File: src/rtl/id_queue_pkg.sv
// id_queue_pkg: configuration and payload layout shared by ID, id_queue and ROB.
// Holds the default queue depth, the decoded-instruction field widths,
// the packed payload struct and the pack/unpack helpers, so that ID and ROB
// agree on a single bit layout.
package id_queue_pkg;

  localparam int unsigned IDQ_DEPTH_DEFAULT = 4;

  // Field widths of the ID output bus
  localparam int unsigned IDQ_PC_W    = 32;
  localparam int unsigned IDQ_OPND_W  = 32;
  localparam int unsigned IDQ_REG_W   = 6;   // wr_en + wr_addr[4:0]
  localparam int unsigned IDQ_BR_W    = 2;   // is_branch + in_delayslot
  localparam int unsigned IDQ_MEM_W   = 4;   // mem_en + mem_we + mem_size[1:0]
  localparam int unsigned IDQ_EXC_W   = 6;   // exc_valid + exc_code[4:0]
  localparam int unsigned IDQ_OPGEN_W = 14;

  localparam int unsigned IDQ_DATA_WIDTH = IDQ_PC_W + 2 * IDQ_OPND_W + IDQ_REG_W +
                                           IDQ_BR_W + IDQ_MEM_W + IDQ_EXC_W + IDQ_OPGEN_W;

  typedef struct packed {
    logic [IDQ_REG_W-1:0]   reg_info;
    logic [IDQ_BR_W-1:0]    br_info;
    logic [IDQ_MEM_W-1:0]   mem_info;
    logic [IDQ_EXC_W-1:0]   exc_info;
    logic [IDQ_OPGEN_W-1:0] opgen;
    logic [IDQ_OPND_W-1:0]  opnd1;
    logic [IDQ_OPND_W-1:0]  opnd2;
    logic [IDQ_PC_W-1:0]    pc;
  } idq_payload_t;

  // Flatten a decoded instruction into the queue payload
  function automatic logic [IDQ_DATA_WIDTH-1:0] idq_pack(input idq_payload_t p);
    return IDQ_DATA_WIDTH'(p);
  endfunction

  // Recover the decoded instruction fields from a queue payload
  function automatic idq_payload_t idq_unpack(input logic [IDQ_DATA_WIDTH-1:0] d);
    return idq_payload_t'(d);
  endfunction

endpackage

File: src/rtl/idq_storage.sv
// idq_storage: DEPTH x DATA_WIDTH register array for id_queue.
// One synchronous write port, one asynchronous read port; contents are
// cleared on reset only (flush leaves stale payloads in place).
// Ports: clk, rst (sync, active-low), wr_en/wr_addr/wr_data, rd_addr -> rd_data.
module idq_storage #(
  parameter int unsigned DEPTH      = 4,
  parameter int unsigned DATA_WIDTH = 128,
  localparam int unsigned ADDR_W    = $clog2(DEPTH)
) (
  input  logic                  clk,
  input  logic                  rst,
  input  logic                  wr_en,
  input  logic [ADDR_W-1:0]     wr_addr,
  input  logic [DATA_WIDTH-1:0] wr_data,
  input  logic [ADDR_W-1:0]     rd_addr,
  output logic [DATA_WIDTH-1:0] rd_data
);

  logic [DATA_WIDTH-1:0] mem [DEPTH];

  // Write port with synchronous clear
  always_ff @(posedge clk) begin
    if (!rst) begin
      for (int i = 0; i < int'(DEPTH); i++) begin
        mem[i] <= '0;
      end
    end else if (wr_en) begin
      mem[wr_addr] <= wr_data;
    end
  end

  assign rd_data = mem[rd_addr];

endmodule

File: src/rtl/id_queue.sv
// id_queue: decoded-instruction FIFO between the ID and ROB stages.
// Buffers up to DEPTH opaque payloads with valid/ready on both sides,
// tracks whether the next decoded instruction is a delay slot, and
// supports a synchronous flush.
// Ports: clk, rst (sync, active-low), flush,
//        in_valid/in_ready/in_data/in_is_next_delayslot (from ID),
//        out_valid/out_ready/out_data (to ROB),
//        is_current_delayslot (to ID), count (occupancy).
// Build option: define IDQ_BYPASS_EN to let an instruction arriving at an
// empty queue reach the ROB combinationally in the same cycle.
module id_queue
  import id_queue_pkg::*;
#(
  parameter int unsigned DATA_WIDTH = IDQ_DATA_WIDTH,
  parameter int unsigned DEPTH      = IDQ_DEPTH_DEFAULT,
  localparam int unsigned PTR_W     = $clog2(DEPTH),
  localparam int unsigned CNT_W     = $clog2(DEPTH + 1)
) (
  input  logic                  clk,
  input  logic                  rst,
  input  logic                  flush,
  input  logic                  in_valid,
  output logic                  in_ready,
  input  logic [DATA_WIDTH-1:0] in_data,
  input  logic                  in_is_next_delayslot,
  output logic                  out_valid,
  input  logic                  out_ready,
  output logic [DATA_WIDTH-1:0] out_data,
  output logic                  is_current_delayslot,
  output logic [CNT_W-1:0]      count
);

  logic [PTR_W-1:0]      head_q;
  logic [PTR_W-1:0]      tail_q;
  logic [CNT_W-1:0]      count_q;
  logic                  delayslot_q;
  logic [DATA_WIDTH-1:0] rd_data;
  logic                  empty;
  logic                  push;
  logic                  bypass;
  logic                  wr_en;
  logic                  rd_en;

  assign empty    = (count_q == '0);
  assign in_ready = (count_q < CNT_W'(DEPTH)) && !flush;
  assign push     = in_valid && in_ready;

`ifdef IDQ_BYPASS_EN
  // Empty queue forwards ID straight to ROB; a taken pass-through is not stored
  assign out_valid = empty ? (in_valid && !flush) : 1'b1;
  assign out_data  = empty ? in_data : rd_data;
  assign bypass    = empty && push && out_ready;
`else
  assign out_valid = !empty;
  assign out_data  = rd_data;
  assign bypass    = 1'b0;
`endif

  // Storage-side transfers; push already excludes flush through in_ready
  assign wr_en = push && !bypass;
  assign rd_en = !empty && out_ready && !flush;

  // Pointers, occupancy and delay-slot tracking; flush and reset win over traffic
  always_ff @(posedge clk) begin
    if (!rst || flush) begin
      head_q      <= '0;
      tail_q      <= '0;
      count_q     <= '0;
      delayslot_q <= 1'b0;
    end else begin
      if (wr_en) begin
        tail_q <= tail_q + PTR_W'(1);
      end
      if (rd_en) begin
        head_q <= head_q + PTR_W'(1);
      end
      if (wr_en && !rd_en) begin
        count_q <= count_q + CNT_W'(1);
      end else if (!wr_en && rd_en) begin
        count_q <= count_q - CNT_W'(1);
      end
      if (push) begin
        delayslot_q <= in_is_next_delayslot;
      end
    end
  end

  idq_storage #(
    .DEPTH      (DEPTH),
    .DATA_WIDTH (DATA_WIDTH)
  ) u_storage (
    .clk     (clk),
    .rst     (rst),
    .wr_en   (wr_en),
    .wr_addr (tail_q),
    .wr_data (in_data),
    .rd_addr (head_q),
    .rd_data (rd_data)
  );

  assign is_current_delayslot = delayslot_q;
  assign count                = count_q;

endmodule

File: config.mk
export PLATFORM = ihp-sg13g2
export DESIGN_NAME = id_queue
export DESIGN_NICKNAME = d
export VERILOG_FILES = /design/src/rtl/id_queue_pkg.sv /design/src/rtl/idq_storage.sv /design/src/rtl/id_queue.sv
export SDC_FILE = /design/constraint.sdc
export NUM_CORES = 1
export LEC_CHECK = 0
export BUFFER_PORTS_ARGS = -buffer_cell sg13g2_buf_2
export CORE_UTILIZATION = 64
export DETAILED_ROUTE_END_ITERATION = 8
export GPL_ROUTABILITY_DRIVEN = 0
export GPL_TIMING_DRIVEN = 1
export PLACE_DENSITY = 0.88
export RECOVER_POWER = 50
export SLEW_MARGIN = 20
export SYNTH_ARGS = -nofsm -noshare
export SYNTH_HDL_FRONTEND = slang
export SYNTH_SLANG_ARGS = --single-unit
File: constraint.sdc
create_clock -name clk -period 3.7 [get_ports clk]
set_clock_uncertainty 0.1 [all_clocks]
set_input_delay 0.74 -clock clk [delete_from_list [all_inputs] [get_ports clk]]
set_output_delay 0.74 -clock clk [all_outputs]
set_load 0.1 [all_outputs]
After elaboration in Yosys (flattened, before gate mapping). Memories as Yosys holds them, arrays and structs flattened. A register that Yosys moved wholly into a read port is not among the register bits. Index checks and enable logic that the tools add are counted.

Flip-flop bits (word level): 8. Logic and storage cells: 36. RAM bits: 512. Memories kept: 1.

Memory list: u_storage.mem (depth 4, bits a word 128, read ports 1, clocked after Yosys merged registers in 1, wr ports 4, RTL line idq_storage.sv:19) `logic [DATA_WIDTH-1:0] mem [DEPTH];`.

Order comparisons: 1. Multiplexer cells: 11. Add/sub/neg operators: 4. Reduce and logical (&&, ||, !) cells: 15.

Operators with widths (count): $mux 128 (1); $reduce_or 128->1 (1); $logic_and 1x1->1 (6); $mux 2 (3); $mux 3 (2); $logic_not 1->1 (5); $mux 1 (5); $add 2x1->2 const B (2); $add 3x1->3 const B (1); $logic_not 3->1 (1); $lt 3x3->1 const B (1); $sub 3x1->3 const B (1); $reduce_bool 2->1 (1); $logic_or 1x1->1 (1).

Longest topological paths before layout. Gate-level depths: netlist of run 1.

Depth in word-level cells: 8. Depth in mapped cells: 8. Gate-level depth less buffers: 4.

Cells and area by module. Synthesis of run 1 repeated with hierarchy kept, for this count alone.

Cell total of the unflattened synthesis: 2177. Area total of the unflattened synthesis: 47589.9 µm².

Modules (own cells, without submodules): idq_storage (times used 1, seq. area each 25082.3 µm², cells each 2130, area each 46820.6 µm²); id_queue (times used 1, seq. area each 391.9 µm², cells each 47, area each 769.3 µm²).

Least setup slack after synthesis of run 1. OpenSTA, ideal clock, no wires.

Path kind: input to output. Start: input flush. End: output in_ready. Cell stages on the path: 2. Slack: 1.455 ns. Data arrival time: 1.405 ns. Cells stage by stage: buf_16 > nor2_1.

Cells in the longest elaborated chain, start to end: 2.

RTL lines: start: declaration (RTL line id_queue.sv:21) `input logic flush,`; $logic_not 1->1 (RTL line id_queue.sv:45) `assign in_ready = (count_q < CNT_W'(DEPTH)) && !flush;`; $logic_and 1x1->1 (RTL line id_queue.sv:45); end: declaration (RTL line id_queue.sv:23) `output logic in_ready,`.

No other way between the ends.

==> results of run 1 <==
stage by stage:
| stage | std cells | hold WS, ps | utilization (%) |
|---|---|---|---|
| finish | 3096 | 197 | 75.6 |
| global route | 3096 | 208 | 75.6 |
| CTS | 3096 | 199 | 75.9 |
| detailed placement | 2998 | 188 | 70.0 |
| global placement | 2998 | 186 | 70.0 |
| floorplan | 2666 | 175 | - |
registers in the layout, indices dropped and copies added (netlist names), named ones only:
| register | flops |
|---|---|
| is_current_delayslot | 1 |
| head_q | 2 |
| count | 3 |
| tail_q | 2 |
| u_storage.mem | 512 |
critical path, cell delays in order, from the launching register on:
cell      delay [ps]
dfrbpq_1         380
buf_1            270
buf_1            290
buf_1            280
mux4_1           210
buf_2            210
where the power goes:
group	switching [uW]	internal (uW)	total [uW]
registers	35.7	7770	7810
logic	581	258	839
clock network	1770	3820	5590
total	2380	11900	14200
layer usage:
metal / wire length (microns) / GRT usage (%) / up-vias
Metal5: 9 / 0 / -
Metal4: 3960 / 0.277 / 2
Metal3: 37700 / 17.8 / 587
Metal2: 52100 / 33.6 / 8683
Metal1: - / - / 9027
synthesized netlist by cell type, drive strengths merged:
cell,instances
buf,159
and2,256
nor2b,3
nand3,1
mux2,258
nand2,262
mux4,128
or2,2
inv,260
tiehi,1
or3,1
dfrbpq,522
a21oi,7
xnor2,1
xor2,3
nor2,6
nor3,5
nand3b,1
o21ai,262
nand2b,6
a22oi,1
cell families after synthesis:
group | share of synthesized area, %
AOI/OAI and AO/OA | 5.06
xor gates and xnor gates | 0.120
buffers and inverters | 11.2
DFF | 52.8
muxes | 19.7
other | 0.0150
and+or+nand+nor | 11.1
final timing paths:
kind                               from                     to  cells after the start
setup / recovery              flip-flop           out_data[26]                      5
hold reg to reg   u_storage.mem[1][120]  u_storage.mem[1][120]                      2
hold / removal    u_storage.mem[1][120]  u_storage.mem[1][120]                      2
setup reg to reg              tail_q[0]  u_storage.mem[1][108]                      7
final cells by class:
cell class	count	share of cell area, %
Inverter	260	2.51
Multi-Input combinational cell	1203	30.5
Clock buffer	98	7.83
Sequential cell	522	45.3
Tie cell	522	6.71
Timing Repair Buffer	491	7.21
==> out/metrics.yaml, run 1 <==
cp_max_fo: 8
setup_viol: 0
vdd_drop_max_v: 0.00888
final_cell_mix: "522 x dfrbpq_1, 522 x tiehi, 267 x buf_2"
grt_pass1_wl_microns: 144000
drt_iter0_drc: 1108
tapCellCount: 0
status: "finished with violations"
synth.largest_area_cell: "dfrbpq_1"
cts.htree.levels: 4
synthesis.area_sq_mm: 0.0484
hold_buffers: 0
wl_per_cell_microns: 30.3
finalPower_uw: 14200
dpl_cell_area_sq_mm: 0.0523
yosysSeqAreaShare_pct: 52.8
dpl.hpwl_microns: 68400
firstDrtPassIters: 5
drv_fanout: 1
die_area_sq_mm: 0.0962
fin_area_sq_mm: 0.0565
register_area_sq_mm: 0.0256
setup_ws_ps: 819
worstPathRequired_ps: 2860
multi_input_area_sq_mm: 0.0172
grt_overflow_total: 0
start_kind: "flip-flop"
max_slew.worst_pin.slew_ps: 859
numPortBuffers: 267
cts_resized: 0
synth_cell_type_count: 29
hold_class: "reg2reg"
maxSlewViolCount: 0
drive_gt1_share_pct: 18.1
fin_crit_ps: 2880
fillers: 2746
synth_seq_cells: 522
fin_crit_sh_pct: 77.9
cts_tree: "built"
start_util_pct: 64.8
fin_tns_setup_ps: 0
n_antenna_cell: 0
clockRootBuffer: "buf_8"
ioPinCount: 268
p_leak_uw: 1.58
core_area_sq_mm: 0.0747
cap_viol_max_count: 0
rsz0062_at_grt: "false"
clock_path_buffers: 3
path_class: "reg2out"
area_growth_pct: 16.6
die_w_microns: 310
track_usage_pct: 12.5
violations: "max-fanout violations"
die_y_microns: 310
slew_headroom_pct: 65.8
worst_setup_path_end_kind: "output port"
clk_pin_slew_ps: 20
vias_per_cell: 5.91
clock_sinks: 522
vias: 18300
fmax_mhz: 347
antenna_found_initial: 0
hold_viol: 0
rrSetupSlack_ps: 1330
yosysWarningCount: 1
dp_slack_ps: 956
routed_wl_microns: 93800
postSynthCellCount: 2145
grt_max_degree: 17
ant_nets: 0
power.density_mw_per_mm2: 252
cp.arrival_ps: 2040
syn_avg_cell_area_sq_um: 22.6
synth_area_leaders: "dfrbpq_1 53%, mux4_1 10%, mux2_1 9.7%"
clock_latency_ps: 410
grt_pass1_vias: 19100
drc: 0
rows: 72
synth_top_area_share_pct: 52.8
post-cts-setup-buffers: 0
fin_nets: 3217
cts_buffers: 83
Power figures use the tool's default switching activity.
==> inputs of run 2 (changes only) <==
--- a/config.mk
+++ b/config.mk
@@ -6,11 +6,11 @@
 export NUM_CORES = 1
 export LEC_CHECK = 0
 export BUFFER_PORTS_ARGS = -buffer_cell sg13g2_buf_2
-export CORE_UTILIZATION = 64
+export CORE_UTILIZATION = 54
 export DETAILED_ROUTE_END_ITERATION = 8
 export GPL_ROUTABILITY_DRIVEN = 0
 export GPL_TIMING_DRIVEN = 1
-export PLACE_DENSITY = 0.88
+export PLACE_DENSITY = 0.79
 export RECOVER_POWER = 50
 export SLEW_MARGIN = 20
 export SYNTH_ARGS = -nofsm -noshare
==> constraint.sdc (replaced) <==
create_clock -name clk -period 2.38 [get_ports clk]
set_clock_uncertainty 0.1 [all_clocks]
set_input_delay 0.476 -clock clk [delete_from_list [all_inputs] [get_ports clk]]
set_output_delay 0.476 -clock clk [all_outputs]
set_load 0.1 [all_outputs]
==> run 2 against run 1 <==
The run still ends with max-fanout violations unresolved. Sequential share of layout area is 1.8 points lower. Highest routed layer is now Metal4. Clock power is 57% higher. Sequential power is 55% higher. Total power is 57% higher. Clock-buffer cell count stayed put. Critical path type unchanged.
==> out/metrics.yaml, run 2 (synthesis results as in run 1) <==
status: "finished with violations"
violations: "max-fanout violations"
holdCritStartpoint: "u_storage.mem[1][122]"
die_area_sq_mm: 0.112  # +16%
power.density_mw_per_mm2: 381  # +51%
clk_pin_slew_ps: 30  # about the same
path_class: "reg2out"
grt_pass1_vias: 18900  # -1.1%
clkPwrFrac_pct: 39.1  # -0.2 points
finalPower_uw: 22400  # +57%
multi_input_area_sq_mm: 0.0172  # +0.24%
firstDrtPassIters: 4  # -1
worstPathRequired_ps: 1800  # -1060 ps
hold_viol: 0  # unchanged
cp_max_fo: 8  # unchanged
fin_crit_ps: 2200
clock_sinks: 522  # unchanged
wl_per_cell_microns: 30.1  # -0.58%
dpl.hpwl_microns: 70000  # +2.3%
metal4_length_microns: 1500  # -62%
antenna_found_initial: 0  # unchanged
r2r-start: "tail_q[0]"
dp_slack_ps: 436  # -520 ps
rsz0062_at_grt: "false"
cts_tree: "built"
start_kind: "flip-flop"
register_area_sq_mm: 0.0256  # unchanged
maxSlewViolCount: 0  # unchanged
die_w_microns: 335  # +7.9%
setup_viol: 0  # unchanged
numPortBuffers: 267  # unchanged
die_y_microns: 335  # +7.9%
grt_max_degree: 17  # unchanged
setup_ws_ps: 175  # -644 ps
core_area_sq_mm: 0.0882  # +18%
hold_buffers: 0  # unchanged
fin_crit_sh_pct: 92.6
fillers: 3824  # +39%
area_growth_pct: 21.4
fin_nets: 3232  # +0.47%
ant_nets: 0  # unchanged
ioPinCount: 268  # unchanged
vias_per_cell: 5.64  # -4.5%
fmax_mhz: 454
track_usage_pct: 10.8  # -1.7 points
wl_metal3_microns: 39300  # +4.3%
intPower_uw: 18600  # +57%
clock_path_buffers: 3  # unchanged
power_switching_share_pct: 16.8  # +0.096 points
fin_tns_setup_ps: 0  # unchanged
drt_iter0_drc: 798  # -28%
pwr-share-comb_pct: 6.6  # +0.7 points
grt_pass1_wl_microns: 143000  # -1.2%
clockRootBuffer: "buf_16"
drive_gt1_share_pct: 19.4  # +1.3 points
rrSetupSlack_ps: 480  # -850 ps
start_util_pct: 54.9  # -9.9 points
rows: 78  # +8.3%
cp.arrival_ps: 1630  # -410 ps
largest_reg_flops: 512  # unchanged
final_cell_mix: "522 x dfrbpq_1, 522 x tiehi, 262 x o21ai_1"
slew_headroom_pct: 80.0  # +14 points
tapCellCount: 0  # unchanged
cap_viol_max_count: 0  # unchanged
max_slew.worst_pin.slew_ps: 503  # -356 ps
hold_class: "reg2reg"
seqPwrFrac_pct: 54.2  # -0.7 points
cts_buffers: 83  # unchanged
routed_wl_microns: 93700  # about the same
cts.htree.levels: 4  # unchanged
clock_latency_ps: 320  # -90 ps
p_sw_uw: 3770  # +58%
vias: 17600  # -4.1%
grt_overflow_total: 0  # unchanged
drv_fanout: 1  # unchanged
regMostFlops: "u_storage.mem"
drc: 0  # unchanged
p_leak_uw: 2.32  # +46%
vdd_drop_max_v: 0.0108  # +21%
n_antenna_cell: 0  # unchanged
wl_metal2_microns: 52900  # +1.5%
worst_setup_path_end_kind: "output port"
[run 2: cell count changes in the layout (fill, tap and decap cells not counted), sizes merged]
cell and delta:
buf +15
[run 2: cell type report]
cell class	count	share of cell area, %
clock buffer	98	7.56
inverter	260	2.41
multi-input combinational	1203	29.3
sequential	522	43.5
tie	522	6.44
timing repair buffer	506	10.8
[run 2: final timing paths]
check,endpoint,depth (start not counted)
min,u_storage.mem[1][122],2
max,out_data[120],5
min reg2reg,u_storage.mem[1][122],2
max reg2reg,u_storage.mem[0][38],6
[run 2: worst max-delay path, stage by stage, from the launching register on]
cell      delay (ps)
dfrbpq_1         260
buf_8            140
buf_2            200
buf_2            210
mux4_1           280
buf_2            200
[run 2: power by group through the flow]
stage | Combinational [uW] | Clock (uW) | Sequential, uW
2_1_floorplan | 1010 | 0 | 12200
3_3_place_gp | 1450 | 0 | 12200
3_5_place_dp | 1470 | 0 | 12200
4_1_cts | 1480 | 8800 | 12100
5_1_grt | 1560 | 9120 | 12100
6_report | 1480 | 8760 | 12100
[run 2: what timing repair did]
| item | CTS | global route |
|---|---|---|
| resized for setup | 0 | 1 |
| endpoints found under the setup margin | 0 | 1 |
| setup buffers | 0 | 0 |
[run 2: metrics by stage]
stage	hold slack, ps	util (%)	area [sq um]	instances
finish	197	66.7	58800	3111
floorplan	175	-	52200	2666
global route	162	66.7	58800	3111
global placement	185	62.1	54700	3013
detailed placement	188	62.1	54700	3013
CTS	167	67.1	59200	3111
[run 2: metal layers]
layer | vias to the layer above | global-route usage [%] | part of all wire (%)
Metal5 | - | 0 | 0
Metal4 | 0 | 0.113 | 1.6
Metal3 | 234 | 16.1 | 42
Metal2 | 8249 | 28.1 | 56
Metal1 | 9070 | - | -
==> inputs of run 3 (changes only) <==
--- a/config.mk
+++ b/config.mk
@@ -6,6 +6,7 @@
 export NUM_CORES = 1
 export LEC_CHECK = 0
 export BUFFER_PORTS_ARGS = -buffer_cell sg13g2_buf_2
+export CORE_ASPECT_RATIO = 1.1
 export CORE_UTILIZATION = 54
 export DETAILED_ROUTE_END_ITERATION = 8
 export GPL_ROUTABILITY_DRIVEN = 0
==> constraint.sdc (replaced) <==
create_clock -name clk -period 2 [get_ports clk]
set_clock_uncertainty 0.1 [all_clocks]
set_input_delay 0.4 -clock clk [delete_from_list [all_inputs] [get_ports clk]]
set_output_delay 0.4 -clock clk [all_outputs]
set_load 0.1 [all_outputs]
==> run 3 against run 2 <==
The flow still finishes with violations (max-fanout violations). Global-route usage about the same. Clock power up 19%. Routed wire length is 0.67% lower. Setup slack worse by 58 ps. Die area about the same. Critical path depth grew 3. First-iteration DRC count up 15%. Sequential power increased by 19%. Non-clock buffer count grew 21. Critical path type is now in2reg. Critical endpoint is now u_storage.mem[0][60]. Largest power group unchanged. Highest routed layer is now Metal5.
==> out/metrics.yaml, run 3 (synthesis results as in run 1) <==
status: "finished with violations"
violations: "max-fanout violations"
regMostFlops: "u_storage.mem"
cts_tree: "built"
numPortBuffers: 267  # unchanged
die_y_microns: 349  # +4.4%
holdCritStartpoint: "in_data[93]"
clock_sinks: 522  # unchanged
cp_max_fo: 8  # unchanged
cp-endpoint: "u_storage.mem[0][60]"
clk_pin_slew_ps: 20  # about the same
grt_pass1_vias: 19300  # +2.3%
fin_crit_ps: 1880
core_area_sq_mm: 0.0884  # +0.23%
fin_nets: 3253  # +0.65%
cts.htree.levels: 4  # unchanged
rrSetupSlack_ps: 190  # -290 ps
worstPathRequired_ps: 2100  # +300 ps
cp.arrival_ps: 1990  # +360 ps
die_area_sq_mm: 0.112  # about the same
path_buf_inv: 5  # +1
setup_viol: 0  # unchanged
grt_pass1_wl_microns: 143000  # +0.51%
grt_overflow_total: 0  # unchanged
start_kind: "primary input"
dp_slack_ps: 174  # -263 ps
path_depth: 8  # +3
hold_viol: 0  # unchanged
cts_buffers: 83  # unchanged
start_util_pct: 54.8  # -0.13 points
largest_reg_flops: 512  # unchanged
tapCellCount: 0  # unchanged
p_leak_uw: 2.28  # -1.7%
r2r-end: "u_storage.mem[3][97]"
dp.cells: 3034  # +0.70%
cp_slowest_stage_delay_ps: 290  # about the same
final_cells: 3132  # +0.68%
reg2reg_depth: 7  # +1
drc: 0  # unchanged
final_common_cell: "tiehi"
slew_headroom_pct: 83.2  # +3.2 points
ant_nets: 0  # unchanged
die_w_microns: 321  # -4.2%
routed_wl_microns: 93100  # -0.67%
drv_fanout: 1  # unchanged
n_antenna_cell: 0  # unchanged
clock_latency_ps: 320  # about the same
crit_start: "rst"
cp_top_family: "buffers and inverters"
post-cts-setup-buffers: 0  # unchanged
crit_path_frequent_cell: "buf_1"
wl_per_cell_microns: 29.7  # -1.3%
vias_per_cell: 5.68  # +0.75%
cap_viol_max_count: 0  # unchanged
rows: 82  # +5.1%
area_growth_pct: 25.8
path_class: "in2reg"
worst_setup_path_end_kind: "flip-flop"
power.density_mw_per_mm2: 440  # +15%
hold_buffers: 0  # unchanged
clock_path_buffers: 3  # unchanged
track_usage_pct: 10.8  # +0.026 points
r2r-start: "tail_q[0]"
rsz0062_at_grt: "true"
fmax_mhz: 531
clockRootBuffer: "buf_16"
drt_iter0_drc: 920  # +15%
ioPinCount: 268  # unchanged
cp_slowest_cell: "nand2b_1"
setup_ws_ps: 117  # -58.2 ps
fillers: 3662  # -4.2%
hold_class: "in2reg"
fin_crit_sh_pct: 94.2
fin_util_pct: 69.0  # +2.3 points
dpl_cell_area_sq_mm: 0.0565  # +3.3%
max_slew.worst_pin.slew_ps: 422  # -80.8 ps
fin_area_sq_mm: 0.0610  # +3.6%
grt_max_degree: 17  # unchanged
vias: 17800  # +1.4%
vdd_drop_max_v: 0.0143  # +33%
maxSlewViolCount: 0  # unchanged
dpl.hpwl_microns: 70300  # +0.36%
drive_gt1_share_pct: 21.8  # +2.4 points
antenna_found_initial: 0  # unchanged
firstDrtPassIters: 5  # +1
path_cells: "buf_1 > inv_1 > nor3_1 > nand2b_1 > buf_1 > buf_1 > buf_2 > mux2_1"
final_cell_mix: "522 x tiehi, 521 x dfrbpq_1, 262 x o21ai_1"
-- run 3: cell type report --
cell class | instances | area (sq um) | area share [%]
multi-input cells | 1203 | 17400 | 28.5
clock buffers | 98 | 4450 | 7.29
flip-flops and latches | 522 | 25600 | 42.0
tie cells | 522 | 3790 | 6.21
repair buffers | 527 | 8380 | 13.7
inverters | 260 | 1420 | 2.32
-- run 3: worst min-delay path by stage --
stage	cells after the start	slack, ps	end
4_1_cts	3	100	u_storage.mem[3][102]
5_1_grt	3	110	u_storage.mem[1][52]
3_5_place_dp	2	190	u_storage.mem[1][39]
3_3_place_gp	2	190	u_storage.mem[1][53]
2_1_floorplan	2	180	u_storage.mem[1][100]
6_report	3	150	u_storage.mem[1][93]
-- run 3: layer usage --
| metal | global-route usage, % | wire, microns | share of wire (%) |
|---|---|---|---|
| Metal5 | 0 | 7 | 0.0075 |
| Metal4 | 0.118 | 2080 | 2.2 |
| Metal3 | 16.0 | 38300 | 41 |
| Metal2 | 28.3 | 52700 | 57 |
-- run 3: per-stage QoR --
step	setup TNS, ps	total power (uW)	hold WS, ps
floorplan	0	15700	175
global placement	0	16400	186
detailed placement	0	16500	188
CTS	-4.52	26800	95.9
global route	-1.49	27300	106
finish	0	26800	155
-- run 3: where the power goes --
| part | switching [uW] | internal (uW) |
|---|---|---|
| registers | 62.5 | 14400 |
| clock network | 3300 | 7100 |
| logic | 1130 | 815 |
-- run 3: worst reg2reg max path, stage delays in order (launching register included) --
cell	delay, ps
dfrbpq_1	210
nand3b_1	250
nor3_1	170
buf_1	230
buf_1	300
buf_2	230
nand2_1	90
o21ai_1	70
-- run 3: repair_timing --
action                     in CTS  in global routing
resized for setup              16                 30
setup endpoints to repair      93                 66
pin swaps                       0                  0
